### config.mk
export PLATFORM = asap7
export DESIGN_NAME = bit_stream_serializer_flat
export DESIGN_NICKNAME = d
export VERILOG_FILES = /design/src/rtl/serializer_pkg.sv /design/src/rtl/bit_stream_serializer_if.sv /design/src/rtl/ser_shift_reg.sv /design/src/rtl/bit_stream_serializer.sv /design/src/flat_wrapper.sv
export SDC_FILE = /design/constraint.sdc
export NUM_CORES = 1
export LEC_CHECK = 0
export BUFFER_PORTS_ARGS = -buffer_cell BUFx4_ASAP7_75t_R
export CORE_UTILIZATION = 30
export CORNER = WC
export DETAILED_ROUTE_END_ITERATION = 6
export SLEW_MARGIN = 10
export SYNTH_ARGS = -nofsm -noshare
export SYNTH_HDL_FRONTEND = slang
export SYNTH_SLANG_ARGS = --single-unit
### constraint.sdc
# times in ps, capacitances in fF
create_clock -name clk -period 560 [get_ports clk]
set_input_delay 56 -clock clk [delete_from_list [all_inputs] [get_ports clk]]
set_output_delay 56 -clock clk [all_outputs]
set_load 5 [all_outputs]
### src/rtl/serializer_pkg.sv
// Shared types for the parallel-to-serial feeder.
// Included first by every serializer file.
package serializer_pkg;

  typedef enum logic [1:0] {
    ST_IDLE,
    ST_SHIFT,
    ST_GAP
  } ser_state_t;

  localparam int WORD_CNT_W = 16;

endpackage

### src/rtl/bit_stream_serializer_if.sv
// Word-in / bit-out handshake bundle.
// slave = serializer, master = word producer.
interface bit_stream_serializer_if #(
  parameter int WIDTH = 8
);

  logic [WIDTH-1:0] in_data;
  logic             in_valid;
  logic             in_ready;
  logic             ser_bit;
  logic             ser_valid;
  logic             ser_last;

  modport master (
    output in_data,
    output in_valid,
    input  in_ready,
    input  ser_bit,
    input  ser_valid,
    input  ser_last
  );

  modport slave (
    input  in_data,
    input  in_valid,
    output in_ready,
    output ser_bit,
    output ser_valid,
    output ser_last
  );

endinterface

### src/rtl/ser_shift_reg.sv
// Load/shift register with bit index; dout is the bit on the line.
// last flags the final bit of the loaded word.
module ser_shift_reg #(
  parameter int WIDTH     = 8,
  parameter bit MSB_FIRST = 1'b1
) (
  input  logic             clk,
  input  logic             reset_n,
  input  logic             load,
  input  logic             shift,
  input  logic [WIDTH-1:0] din,
  output logic             dout,
  output logic             last
);

  localparam int IW = (WIDTH > 1) ? $clog2(WIDTH) : 1;

  logic [WIDTH-1:0] sr;
  logic [IW-1:0]    idx;

  always_ff @(posedge clk or negedge reset_n) begin
    if (!reset_n) begin
      sr  <= '0;
      idx <= '0;
    end else if (load) begin
      sr  <= din;
      idx <= '0;
    end else if (shift) begin
      sr  <= MSB_FIRST ? (sr << 1) : (sr >> 1);
      idx <= idx + IW'(1);
    end
  end

  assign dout = MSB_FIRST ? sr[WIDTH-1] : sr[0];
  assign last = (idx == IW'(WIDTH - 1));

endmodule

### src/rtl/bit_stream_serializer.sv
// Parallel word to serial bit stream with one-word holding register,
// optional inter-word gap and a wrapping completed-word counter.
module bit_stream_serializer
  import serializer_pkg::*;
#(
  parameter int WIDTH     = 8,
  parameter int GAP       = 0,
  parameter bit MSB_FIRST = 1'b1,
  parameter bit IDLE_BIT  = 1'b0
) (
  input  logic                  clk,
  input  logic                  reset_n,
  bit_stream_serializer_if.slave bus,
  output logic                  busy,
  output logic [WORD_CNT_W-1:0] word_count
);

  ser_state_t       state;
  ser_state_t       state_n;
  logic [3:0]       gap_cnt;
  logic [WIDTH-1:0] hold;
  logic [WIDTH-1:0] ld_data;
  logic             hold_full;
  logic             hold_full_n;
  logic             hold_wr;
  logic             accept;
  logic             bypass;
  logic             free;
  logic             load;
  logic             shift;
  logic             gap_end;
  logic             sh_bit;
  logic             sh_last;

  assign bus.in_ready = reset_n && !hold_full;
  assign accept       = bus.in_valid && bus.in_ready;

  assign gap_end = (state == ST_GAP) && (gap_cnt == 4'(GAP - 1));
  assign free    = (state == ST_IDLE)
                || (state == ST_SHIFT && sh_last && GAP == 0)
                || gap_end;

  always_comb begin
    state_n     = state;
    load        = free && (hold_full || accept);
    bypass      = free && !hold_full && accept;
    hold_wr     = accept && !bypass;
    ld_data     = bypass ? bus.in_data : hold;
    shift       = (state == ST_SHIFT) && !sh_last;
    hold_full_n = hold_full;
    if (hold_wr)
      hold_full_n = 1'b1;
    else if (free && hold_full)
      hold_full_n = 1'b0;
    unique case (1'b1)
      load:
        state_n = ST_SHIFT;
      free && !load:
        state_n = ST_IDLE;
      state == ST_SHIFT && sh_last && !free:
        state_n = ST_GAP;
      default:
        state_n = state;
    endcase
  end

  always_ff @(posedge clk or negedge reset_n) begin
    if (!reset_n) begin
      state      <= ST_IDLE;
      gap_cnt    <= '0;
      hold       <= '0;
      hold_full  <= 1'b0;
      word_count <= '0;
    end else begin
      state     <= state_n;
      gap_cnt   <= (state == ST_GAP) ? gap_cnt + 4'd1 : 4'd0;
      hold_full <= hold_full_n;
      if (hold_wr)
        hold <= bus.in_data;
      if (state == ST_SHIFT && sh_last)
        word_count <= word_count + 1'b1;
    end
  end

  ser_shift_reg #(
    .WIDTH     (WIDTH),
    .MSB_FIRST (MSB_FIRST)
  ) u_sr (
    .clk     (clk),
    .reset_n (reset_n),
    .load    (load),
    .shift   (shift),
    .din     (ld_data),
    .dout    (sh_bit),
    .last    (sh_last)
  );

  assign bus.ser_valid = (state == ST_SHIFT);
  assign bus.ser_last  = (state == ST_SHIFT) && sh_last;
  assign bus.ser_bit   = bus.ser_valid ? sh_bit : IDLE_BIT;
  assign busy          = (state != ST_IDLE) || hold_full;

endmodule

### src/flat_wrapper.sv
// flat-port wrapper written by rule: the top's interface ports become plain ports
module bit_stream_serializer_flat import serializer_pkg::*;
#(
  parameter int WIDTH     = 8,
  parameter int GAP       = 0,
  parameter bit MSB_FIRST = 1'b1,
  parameter bit IDLE_BIT  = 1'b0
)
  (clk, reset_n, busy, word_count, bus_in_data, bus_in_valid, bus_in_ready, bus_ser_bit, bus_ser_valid, bus_ser_last);
  bit_stream_serializer_if #(.WIDTH(WIDTH)) bus_i ();
  input  logic clk;
  input  logic reset_n;
  output logic busy;
  output logic [WORD_CNT_W-1:0] word_count;
  input wire logic [$bits(bus_i.in_data)-1:0] bus_in_data;
  input wire logic [$bits(bus_i.in_valid)-1:0] bus_in_valid;
  output wire logic [$bits(bus_i.in_ready)-1:0] bus_in_ready;
  output wire logic [$bits(bus_i.ser_bit)-1:0] bus_ser_bit;
  output wire logic [$bits(bus_i.ser_valid)-1:0] bus_ser_valid;
  output wire logic [$bits(bus_i.ser_last)-1:0] bus_ser_last;
  assign bus_i.in_data = bus_in_data;
  assign bus_i.in_valid = bus_in_valid;
  assign bus_in_ready = bus_i.in_ready;
  assign bus_ser_bit = bus_i.ser_bit;
  assign bus_ser_valid = bus_i.ser_valid;
  assign bus_ser_last = bus_i.ser_last;
  bit_stream_serializer #(.WIDTH(WIDTH), .GAP(GAP), .MSB_FIRST(MSB_FIRST), .IDLE_BIT(IDLE_BIT)) u_core (.clk(clk), .reset_n(reset_n), .bus(bus_i), .busy(busy), .word_count(word_count));
endmodule
**Yosys cells after proc, flatten, opt, wreduce, memory -nomap -nowiden**

Cells that the tools add are included.

- Register bits: 42
- Input bits: 11
- Logic and storage cells: 50

- Add/subtract/negate cells: 3
- Eq/ne operators: 4
- Muxes and demuxes: 10
- Reduce and logical (&&, ||, !) cells: 26

Operators by type and width:

| cell | number |
|---|---|
| two-way mux 8 bit | 3 |
| adder 16 x 1 -> 16 bit, second input constant | 1 |
| logical AND 1 bit | 12 |
| two-way mux 3 bit | 2 |
| one-hot mux 2 bit (3 select lines) | 1 |
| nonzero test 2 bit | 3 |
| zero test 1 bit | 5 |
| adder 4 x 1 -> 4 bit, second input constant | 1 |
| equality test 4 bit, second input constant | 1 |
| logical OR 1 bit | 4 |
| two-way mux 4 bit | 1 |
| adder 3 x 1 -> 3 bit, second input constant | 1 |
| equality test 3 bit, second input constant | 1 |
| two-way mux 1 bit | 3 |
| nonzero test 3 bit | 1 |
| equality test 2 x 1 -> 1 bit, second input constant | 1 |
| equality test 2 bit, second input constant | 1 |
| zero test 2 bit | 1 |

**Logic depth before layout (Yosys ltp)**

Gate-level depths: netlist of the first run.

- Depth in word-level cells: 9
- Depth in mapped cells: 7
- Depth with buffers taken out: 4

**Modules after synthesis**

A second synthesis of the first run with hierarchy kept.

- Cells, all modules: 189
- Area, all modules: 28.212 µm²

By module, submodules not included:

| module | instances | cells each | area each (µm²) | sequential area each (µm²) |
|---|---|---|---|---|
| bit_stream_serializer | 1 | 131 | 19.610 | 9.856 |
| ser_shift_reg | 1 | 58 | 8.602 | 4.170 |

**Worst setup path after synthesis of the first run**

Ideal clock, no wire load.

- Path type: register -> register
- Start point: register u_core.state[0]
- End point: register u_core.word_count[13]
- Setup time: 39.9 ps
- Data arrival time: 391.1 ps
- Slack: 129.0 ps
- Cell stages (with the launch flop): 7
- Clock period less this slack: 431.0 ps
- Cell sequence: DFFASRHQNx1 > BUFx6f > OR5x1 > OR3x1 > BUFx3 > OR4x1 > XNOR2x1

- Word-level cells in the longest chain between the ends: 2

Ends and longest elaborated chain:

| item | line | text |
|---|---|---|
| from (decl) | bit_stream_serializer.sv:18 | `ser_state_t state;` |
| from (signal assigned) | bit_stream_serializer.sv:75 | `state <= state_n;` |
| equality test 2 x 1 -> 1 bit | bit_stream_serializer.sv:80 | `if (state == ST_SHIFT && sh_last)` |
| logical AND 1 bit | bit_stream_serializer.sv:80 |  |
| to (signal assigned) | bit_stream_serializer.sv:81 | `word_count <= word_count + 1'b1;` |
| to (decl) | bit_stream_serializer.sv:15 | `output logic [WORD_CNT_W-1:0] word_count` |

Every way passes these cells.
A chain may end at the register's enable or synchronous reset.

**Worst setup path after layout of the first run**

- Start point: register u_core.u_sr.idx[1]
- End point: register u_core.word_count[14]

- Word-level cells in the longest chain between the ends: 2

Ends and longest elaborated chain:

| item | line | text |
|---|---|---|
| from (decl) | ser_shift_reg.sv:19 | `logic [IW-1:0] idx;` |
| from (signal assigned) | ser_shift_reg.sv:30 | `idx <= idx + IW'(1);` |
| equality test 3 bit | ser_shift_reg.sv:35 | `assign last = (idx == IW'(WIDTH - 1));` |
| logical AND 1 bit | bit_stream_serializer.sv:80 |  |

Every way passes these cells.

==> results.md, run 1 <==
- Critical path required time: 613 ps
- Post-route cell area: roughly 34 um^2
- Status: completed
- Share of cells above drive strength 1: 0.306
- I/O Pins: 32
- Vias in the first global route: 1625
- Max Cap Viol: 0
- Most common cell in the synthesized netlist: DFFASRHQNx1
- FILL cells: roughly 440
- VDD IR max: approximately 1.8 mV
- Remaining global-route overflow: 0
- Hold buffers post-CTS: 2
- Post-Synthesis Cells: 169
- Final Routed Wirelength: approximately 470 um
- Post-synthesis cell area: between 20 and 30 um^2
- RSZ-0062 raised after global routing: false
- Inserted Diodes: 0
- Max Slew Vio Count: 0
- Clock Skew: between 7 and 8 ps
- IO buf count: 31
- Nets: 252
- Synth Warn #: 1
- Core area: 86.3 um^2
- # resized after CTS: 0
- Die X-Extent: 11.5 um
- Clock sink count: 37
- M4 routed WL: 32 um
- Cell Pwr Density: about 7800 nW/um^2
- Clock Latency Late Sink: 80 ps
- Critical path endpoint: u_core.word_count[14]
- Via density per instance: about 5.5
- Yosys top cell area share: 0.522
- Via count: 1708
- Initial DRC Count: 20
- Main synth FF type: DFFASRHQNx1
- Final hold vios: 0
- Residual DRC: 0
- GPL Wtd Cong: 0.519
- Reg power frac: 0.392
- Reg2reg end: u_core.word_count[14]
- Flop2flop setup slack: 114 ps
- Worst Path Max Fanout: 8
- Post-synth top cells: 37 x DFFASRHQNx1, 27 x INVx1, 12 x NAND2x1, 12 x OR3x1, 10 x OA21x2
- Final min period: between 400 and 500 ps
- Async SR Flop Fraction: 1.00
- Crit path launch type: flop
- WL M2: approximately 190 um
- Largest net degree at the start of global routing: 24
- FP Rows: 34
- CP Capture Type: flop
- WP data arrival: roughly 500 ps
- Mean post-synth cell area: between 0.15 and 0.2 um^2
- Reg2reg path depth: 4
- Fin Hold WS: 13.8 ps
- Clk buf depth: 2
- CTS buffer count: 5
- Initial core utilization: 0.311
- Leak: 347 nW
- Total GRT Usage: 0.0456
- Synth area leader: DFFASRHQNx1
- Placed Cells: 300
- First-pass GRT wire length: 780 um
- Net load switching power: around 0.00010 W
- Post-DRT Antenna Nets: 0
- Final Non-Filler Cells: 310
- Period utilization: 0.796
- H-Tree Depth: 2
- Max frequency: approximately 2200 MHz
- Seq/Total Area, Yosys: 0.522
- CTS tree: built
- Hold WC Path Type: in2reg
- Slew @ Worst Pin: 212 ps
- Die Ht: between 10 and 15 um
- Worst-path clk slew: 57 ps
- Pre-antenna DRT Iters: 2
- Gate power share: 0.455
- Placement Cell Area: 33.2 um^2
- DP HPWL: 351 um
- WS Path Type: reg2reg
- R2r startpoint: u_core.u_sr.idx[1]
- Final setup TNS: 0 ps
- Setup bufs post-CTS: 0
- Crit. Startpoint: u_core.u_sr.idx[1]
- M3 WL: between 200 and 250 um
- Wirelength per Cell: 1.51 um
- Area Overhead vs Synth: 27.3%
- Root Buffer: BUFx2
- Internal power: 0.000160 W
- Worst rel slew slack: 0.337
- Top layer in use: M5
- Die area: about 130 um^2
- Endpoints failing setup: 0
- Synth cell types: 26
- Synth area leaders: DFFASRHQNx1 52%, XNOR2x2 5.4%, INVx1 4.4%, NAND2x1 3.9%, OR3x1 3.9%
- Flops & latches, synth: 37
- Clock network power share: 0.154
- Switch share: 0.393
## layer usage
layer	vias up	track usage
M7	-	0
M3	63	0.0869
M6	0	0
M1	659	-
M4	23	0.0183
M5	0	0.0196
M2	963	0.0996
## cells in the final DEF, fill, tap and decap left out, types with 2 or more instances in the layout
master / Yosys / final
BUFx10: 0 / 2
DFFASRHQNx1: 37 / 37
AND2x2: 5 / 5
AOI21x1: 8 / 8
OR4x1: 4 / 4
OR2x2: 2 / 2
XNOR2x1: 3 / 3
INVx1: 27 / 27
XNOR2x2: 9 / 9
NAND2x1: 12 / 12
AO22x1: 7 / 7
NOR2x1: 2 / 2
OAI21x1: 6 / 6
TIEHIx1: 1 / 37
BUFx2: 6 / 12
OA211x2: 2 / 2
OA21x2: 10 / 10
OAI22x1: 7 / 7
BUFx4: 0 / 31
OR3x1: 12 / 12
## power by group through the flow
stage | Sequential [W] | Combinational [W] | Clock, W
after floorplan | 0.000102 | 0.000101 | 0
after global placement | 0.000106 | 0.000121 | 0
after detailed placement | 0.000106 | 0.000121 | 0
after CTS | 0.000104 | 0.000122 | 0.0000419
after global routing | 0.000106 | 0.000127 | 0.0000439
final | 0.000104 | 0.000120 | 0.0000407
## worst min-delay path by stage
stage                    from              to  cells past startpoint
3_5_place_dp          reset_n  u_core.hold[3]                      1
4_1_cts        bus_in_data[0]  u_core.hold[0]                      2
2_1_floorplan         reset_n  u_core.hold[0]                      0
5_1_grt        bus_in_data[0]  u_core.hold[0]                      2
3_3_place_gp          reset_n  u_core.hold[3]                      1
6_report       bus_in_data[0]  u_core.hold[0]                      2
## worst max-delay path: stages, from the launching register on
cell and delay [ps]:
DFFASRHQNx1 130, OR5x1 102, OR3x1 85, OR3x1 58, XNOR2x2 44
## cells by family (layout without fill, tap and decap cells)
| kind of cell | count (synthesis) | in the layout | synth area share |
|---|---|---|---|
| compound gates | 42 | 42 | 0.188 |
| xor+xnor | 12 | 12 | 0.0733 |
| buf+inv | 36 | 73 | 0.0722 |
| flops | 37 | 37 | 0.522 |
| other cells | 1 | 37 | 0.00163 |
| simple gates | 41 | 41 | 0.142 |
## stage by stage
stage / setup slack [ps] / util / power, W
after floorplan: 129 / - / 0.000203
after global placement: 129 / 0.385 / 0.000226
after detailed placement: 123 / 0.385 / 0.000227
after CTS: 112 / 0.396 / 0.000268
after global routing: 98.5 / 0.396 / 0.000277
final: 114 / 0.396 / 0.000265
## sequential cells by signal, summed over array words and instances (netlist names)
register / flops
u_core.u_sr.sr: 8
u_core.word_count: 16
u_core.hold: 8
u_core.u_sr.idx: 3
u_core.hold_full: 1
u_core.state: 1
## cell type report
cell class,instances,area (um^2),share of cell area
Clock buffer,7,0.773,0.0226
Clock inverter,1,0.0875,0.00256
Inverter,27,1.18,0.0345
Multi-Input combinational cell,95,10.8,0.317
Sequential cell,37,14.0,0.410
Tap cell,68,1.98,0.0580
Tie cell,37,1.62,0.0473
Timing Repair Buffer,38,3.67,0.107
No activity file was read; power rests on OpenSTA's default activity.
==> run 2: changes to the inputs <==
==> constraint.sdc (replaced) <==
# times in ps, capacitances in fF
create_clock -name clk -period 370 [get_ports clk]
set_input_delay 37 -clock clk [delete_from_list [all_inputs] [get_ports clk]]
set_output_delay 37 -clock clk [all_outputs]
set_load 5 [all_outputs]
==> run 2 against run 1 <==
The run now ends with setup timing unresolved. Clock power up 27%. First-iteration DRC count increased by 35%. Power increased by 65%. Setup slack worse by 130 ps. Final cell count grew 12%. Non-clock buffer count rose by 36. Critical path depth is the same. Largest cell class unchanged. Highest routed layer unchanged.
==> results.md, run 2 (synthesized netlist as in run 1, its figures left out) <==
- I/O Pins: 32
- Core area: 86.3 um^2
- R2r startpoint: u_core.state[0]
- FP Rows: 34
- M4 routed WL: 28 um
- Critical path required time: 423 ps
- Worst rel slew slack: 0.349
- Most frequent cells in the layout: 39 x BUFx2, 37 x DFFASRHQNx1, 37 x TIEHIx1, 30 x BUFx4, 26 x INVx1
- Wirelength per Cell: 1.42 um
- IO buf count: 31
- Most flops, register: u_core.word_count
- Remaining global-route overflow: 0
- Total GRT Usage: 0.0472
- Nets: 289
- Die Ht: 11.5 um
- Commonest non-fill, non-tap cell in the layout: BUFx2
- Final Routed Wirelength: 494 um
- Final min period: 382 ps
- Status: finished with violations
- Reg2reg path depth: 4
- Die area: 131 um^2
- M3 WL: 238 um
- Biggest regs: u_core.word_count x16, u_core.hold x8, u_core.u_sr.sr x8
- CTS buffer count: 5
- WL M2: around 200 um
- Hold WC Path Type: in2async
- Cell Pwr Density: 11600 nW/um^2
- Vias in the first global route: 1775
- Die X-Extent: 11.5 um
- Pre-CTS WS: -4.87 ps
- Residual DRC: 0
- Period utilization: 1.03
- Largest net degree at the start of global routing: 32
- Inserted Diodes: 0
- Max Cap Viol: 0
- GPL Wtd Cong: 0.520
- WP data arrival: 436 ps
- Final hold vios: 0
- Initial core utilization: 0.311
- Share of cells above drive strength 1: 0.416
- Failing checks: setup timing
- Root Buffer: BUFx2
- RSZ-0062 raised after global routing: true
- Post-DRT Antenna Nets: 0
- Leak: around 400 nW
- Total power: 0.000438 W
- Worst Path Max Fanout: 7
- Worst-path clk slew: around 57 ps
- H-Tree Depth: 2
- DP HPWL: 360 um
- Max Slew Vio Count: 0
- Via count: 1846
- Max frequency: between 2000 and 3000 MHz
- Via density per instance: 5.32
- Clk buf depth: 2
- Slew @ Worst Pin: 208 ps
- Pre-antenna DRT Iters: 3
- VDD IR max: 2.79 mV
- CP Capture Type: flop
- Clock sink count: 37
- Reg2reg end: u_core.word_count[14]
- Flop2flop setup slack: -12 ps
- First-pass GRT wire length: 812 um
- Initial DRC Count: 27
- Max reg flops: 16
- Final setup margin: -12.3 ps
- Clock Latency Late Sink: 79 ps
- Clock Skew: around 9.0 ps
- Area Overhead vs Synth: 40.3%
- Fin Hold WS: 5.13 ps
- CTS tree: built
- Crit path launch type: flop
- Endpoints failing setup: 7
- Final setup TNS: -46.1 ps
- WS Path Type: reg2reg
## run 2: power breakdown
group | switching [W] | internal [W]
logic | 0.000119 | 0.000117
registers | 0.0000205 | 0.000129
clock network | 0.0000314 | 0.0000200
## run 2: per-layer routing
layer / track usage / up-vias / share of wire
M4: 0.0168 / 23 / 0.057
M1: - / 733 / -
M6: 0 / 0 / 0
M3: 0.0915 / 64 / 0.48
M5: 0.0227 / 0 / 0.047
M7: 0 / - / 0
M2: 0.101 / 1026 / 0.41
## run 2: repair_timing
action / in CTS / in global routing
gates cloned: 0 / 2
endpoints found under the hold margin: 14 / 0
setup buffers: 1 / 11
gates resized for setup: 9 / 10
hold buffers: 10 / 0
pin swaps: 5 / 4
endpoints found under the setup margin: 26 / 19
## run 2: worst max-delay path, cell delays in order, from the launching register on
cell and delay [ps]:
DFFASRHQNx1 110, OR5x1 82, OR3x2 71, OR3x1 51, XNOR2x2 44
## run 2: worst max path at each step
| stage | startpoint | end | slack, ps | cells past startpoint |
|---|---|---|---|---|
| floorplan | u_core.u_sr.idx[0] | u_core.word_count[14] | -58 | 6 |
| global placement | u_core.u_sr.idx[0] | u_core.word_count[14] | -2 | 4 |
| detailed placement | u_core.word_count[0] | u_core.word_count[14] | -5 | 4 |
| CTS | u_core.state[0] | bus_ser_last | -16 | 5 |
| global route | u_core.state[0] | u_core.word_count[14] | -23 | 4 |
| finish | u_core.state[0] | u_core.word_count[14] | -12 | 4 |
## run 2: cell type report
type                    instances  area, um^2
multi-input cells              96        11.3
clock buffers                   6       0.539
fillers                       474        48.6
flip-flops and latches         37        14.0
repair buffers                 74        6.82
inverters                      27        1.22
well taps                      68        1.98
tie cells                      37        1.62
clock inverters                 2       0.160
## run 2: stage by stage
| stage | utilization | instances | area (um^2) |
|---|---|---|---|
| floorplan | - | 205 | 28.6 |
| global placement | 0.399 | 315 | 34.4 |
| detailed placement | 0.399 | 315 | 34.4 |
| CTS | 0.420 | 334 | 36.2 |
| global route | 0.437 | 347 | 37.7 |
| finish | 0.437 | 347 | 37.7 |
==> run 3: changes to the inputs <==
--- a/config.mk
+++ b/config.mk
@@ -9,6 +9,7 @@
 export CORE_UTILIZATION = 30
 export CORNER = WC
 export DETAILED_ROUTE_END_ITERATION = 6
+export PLACE_DENSITY = 0.58
 export SLEW_MARGIN = 10
 export SYNTH_ARGS = -nofsm -noshare
 export SYNTH_HDL_FRONTEND = slang
==> constraint.sdc (replaced) <==
# times in ps, capacitances in fF
create_clock -name clk -period 460 [get_ports clk]
set_input_delay 46 -clock clk [delete_from_list [all_inputs] [get_ports clk]]
set_output_delay 46 -clock clk [all_outputs]
set_load 5 [all_outputs]
==> run 3 against run 2 <==
The flow now finishes without violations. Combinational power fell by 36%. Design area down 8.7%. Non-clock buffer count is 31 lower. Hold slack improved by 1.5 ps. Power decreased by 28%. Clock power down 20%. Critical path depth is the same. Final cell count is 9.2% lower. Highest routed layer unchanged.
==> results.md, run 3 (synthesized netlist as in run 1, its figures left out) <==
- Worst Path Max Fanout: 8
- Max Slew Vio Count: 0
- Largest net degree at the start of global routing: 32
- WP data arrival: roughly 480 ps
- Wirelength per Cell: around 1.5 um
- Nets: 257
- Max Cap Viol: 0
- Reg2reg end: u_core.word_count[15]
- First-pass GRT wire length: 785 um
- CTS buffer count: 5
- Final Routed Wirelength: 469 um
- Slew @ Worst Pin: around 210 ps
- M4 routed WL: 27 um
- Placement Cell Area: 33.3 um^2
- Most frequent cells in the layout: 37 x DFFASRHQNx1, 37 x TIEHIx1, 31 x BUFx4, 27 x INVx1, 17 x BUFx2
- Worst rel slew slack: 0.349
- Final hold vios: 0
- Max reg flops: 16
- FP Rows: 34
- Share of cells above drive strength 1: 0.320
- Hold WC Path Type: in2reg
- Setup bufs post-CTS: 0
- Flop2flop setup slack: 33 ps
- Clock Latency Late Sink: 77 ps
- R2r startpoint: u_core.u_sr.idx[2]
- Residual DRC: 0
- I/O Pins: 32
- CP Capture Type: flop
- Reg2reg path depth: 4
- Pre-antenna DRT Iters: 2
- FILL cells: 455
- RSZ-0062 raised after global routing: false
- IO buf count: 31
- Final min period: ~430 ps
- Initial DRC Count: 40
- Leak: 348 nW
- Root Buffer: BUFx2
- Die X-Extent: 11.5 um
- VDD IR max: about 2 mV
- Biggest regs: u_core.word_count x16, u_core.hold x8, u_core.u_sr.sr x8
- Critical path required time: 512 ps
- Cell Pwr Density: just over 9000 nW/um^2
- Worst-path clk slew: 53 ps
- WL M2: between 200 and 250 um
- Hold path cells: 2
- DP HPWL: roughly 350 um
- Total GRT Usage: 0.0457
- Inserted Diodes: 0
- Endpoints failing setup: 0
- Post-route cell area: 34.4 um^2
- Status: completed
- Via density per instance: 5.62
- Clock Skew: slightly below 8 ps
- Die Ht: ~11 um
- Vias in the first global route: 1624
- Critical path endpoint: u_core.word_count[15]
- Period utilization: 0.929
- Most flops, register: u_core.word_count
- Via count: 1770
- Final setup TNS: 0 ps
- Area Overhead vs Synth: 28.1%
- Remaining global-route overflow: 0
- Die area: 131 um^2
- Core area: about 86 um^2
- Total power: about 0.00032 W
- M3 WL: roughly 210 um
- Clock sink count: 37
- Crit path launch type: flop
- Post-DRT Antenna Nets: 0
- Initial core utilization: 0.311
- CTS tree: built
- WS Path Type: reg2reg
- Crit. Startpoint: u_core.u_sr.idx[2]
- GPL Wtd Cong: 0.519
- Max frequency: 2340 MHz
- H-Tree Depth: 2
- Clk buf depth: 2
## run 3: cell count changes in the layout (fill, tap and decap cells not counted), sizes merged
cell / before / now
OA211: 3 / 2
BUF: 80 / 50
INV: 29 / 28
## run 3: cell type report
| type | instances | area (um^2) | area share |
|---|---|---|---|
| multi-input cells | 95 | 10.8 | 0.315 |
| clock inverters | 1 | 0.0729 | 0.00212 |
| clock buffers | 7 | 0.612 | 0.0178 |
| repair buffers | 43 | 4.05 | 0.118 |
| tie cells | 37 | 1.62 | 0.0471 |
| well taps | 68 | 1.98 | 0.0577 |
| inverters | 27 | 1.18 | 0.0343 |
| flip-flops and latches | 37 | 14.0 | 0.408 |
## run 3: where the power goes
part,total (W),internal [W],switching (W)
sequential,0.000123,0.000104,0.0000191
combinational,0.000152,0.0000689,0.0000830
clock,0.0000410,0.0000168,0.0000242
total,0.000316,0.000190,0.000126
## run 3: worst max-delay path, cell delays in order, from the launching register on
cell	delay [ps]
DFFASRHQNx1	120
OR5x1	93
OR3x1	85
OR3x1	57
XNOR2x2	44
## run 3: how the worst min path moves through the flow
stage	startpoint	to	slack, ps
after global routing	bus_in_data[3]	u_core.hold[3]	0.4
after CTS	bus_in_data[0]	u_core.hold[0]	2
final	bus_in_data[4]	u_core.hold[4]	7
after detailed placement	reset_n	u_core.hold[3]	52
after floorplan	reset_n	u_core.hold[0]	18
after global placement	reset_n	u_core.hold[3]	52
## run 3: timing repair
item	4_1_cts	5_1_grt
hold buffers	2	3
resized for setup	0	0
hold endpoints to repair	6	3
## run 3: metrics by stage
stage          utilization  setup slack, ps  hold WS [ps]  instances
5_1_grt              0.399             18.8         0.356        315
3_3_place_gp         0.387             45.4          52.1        302
2_1_floorplan            -             29.0          17.8        205
6_report             0.399             32.8          6.68        315
4_1_cts              0.396             34.6          2.21        312
3_5_place_dp         0.387             43.6          52.3        302
## run 3: metal layers
metal | part of all wire | GRT usage | vias up
M7 | 0 | 0 | -
M6 | 0 | 0 | 0
M5 | 0.051 | 0.0224 | 0
M4 | 0.058 | 0.0168 | 24
M3 | 0.46 | 0.0777 | 68
M2 | 0.43 | 0.110 | 1011
M1 | - | - | 667
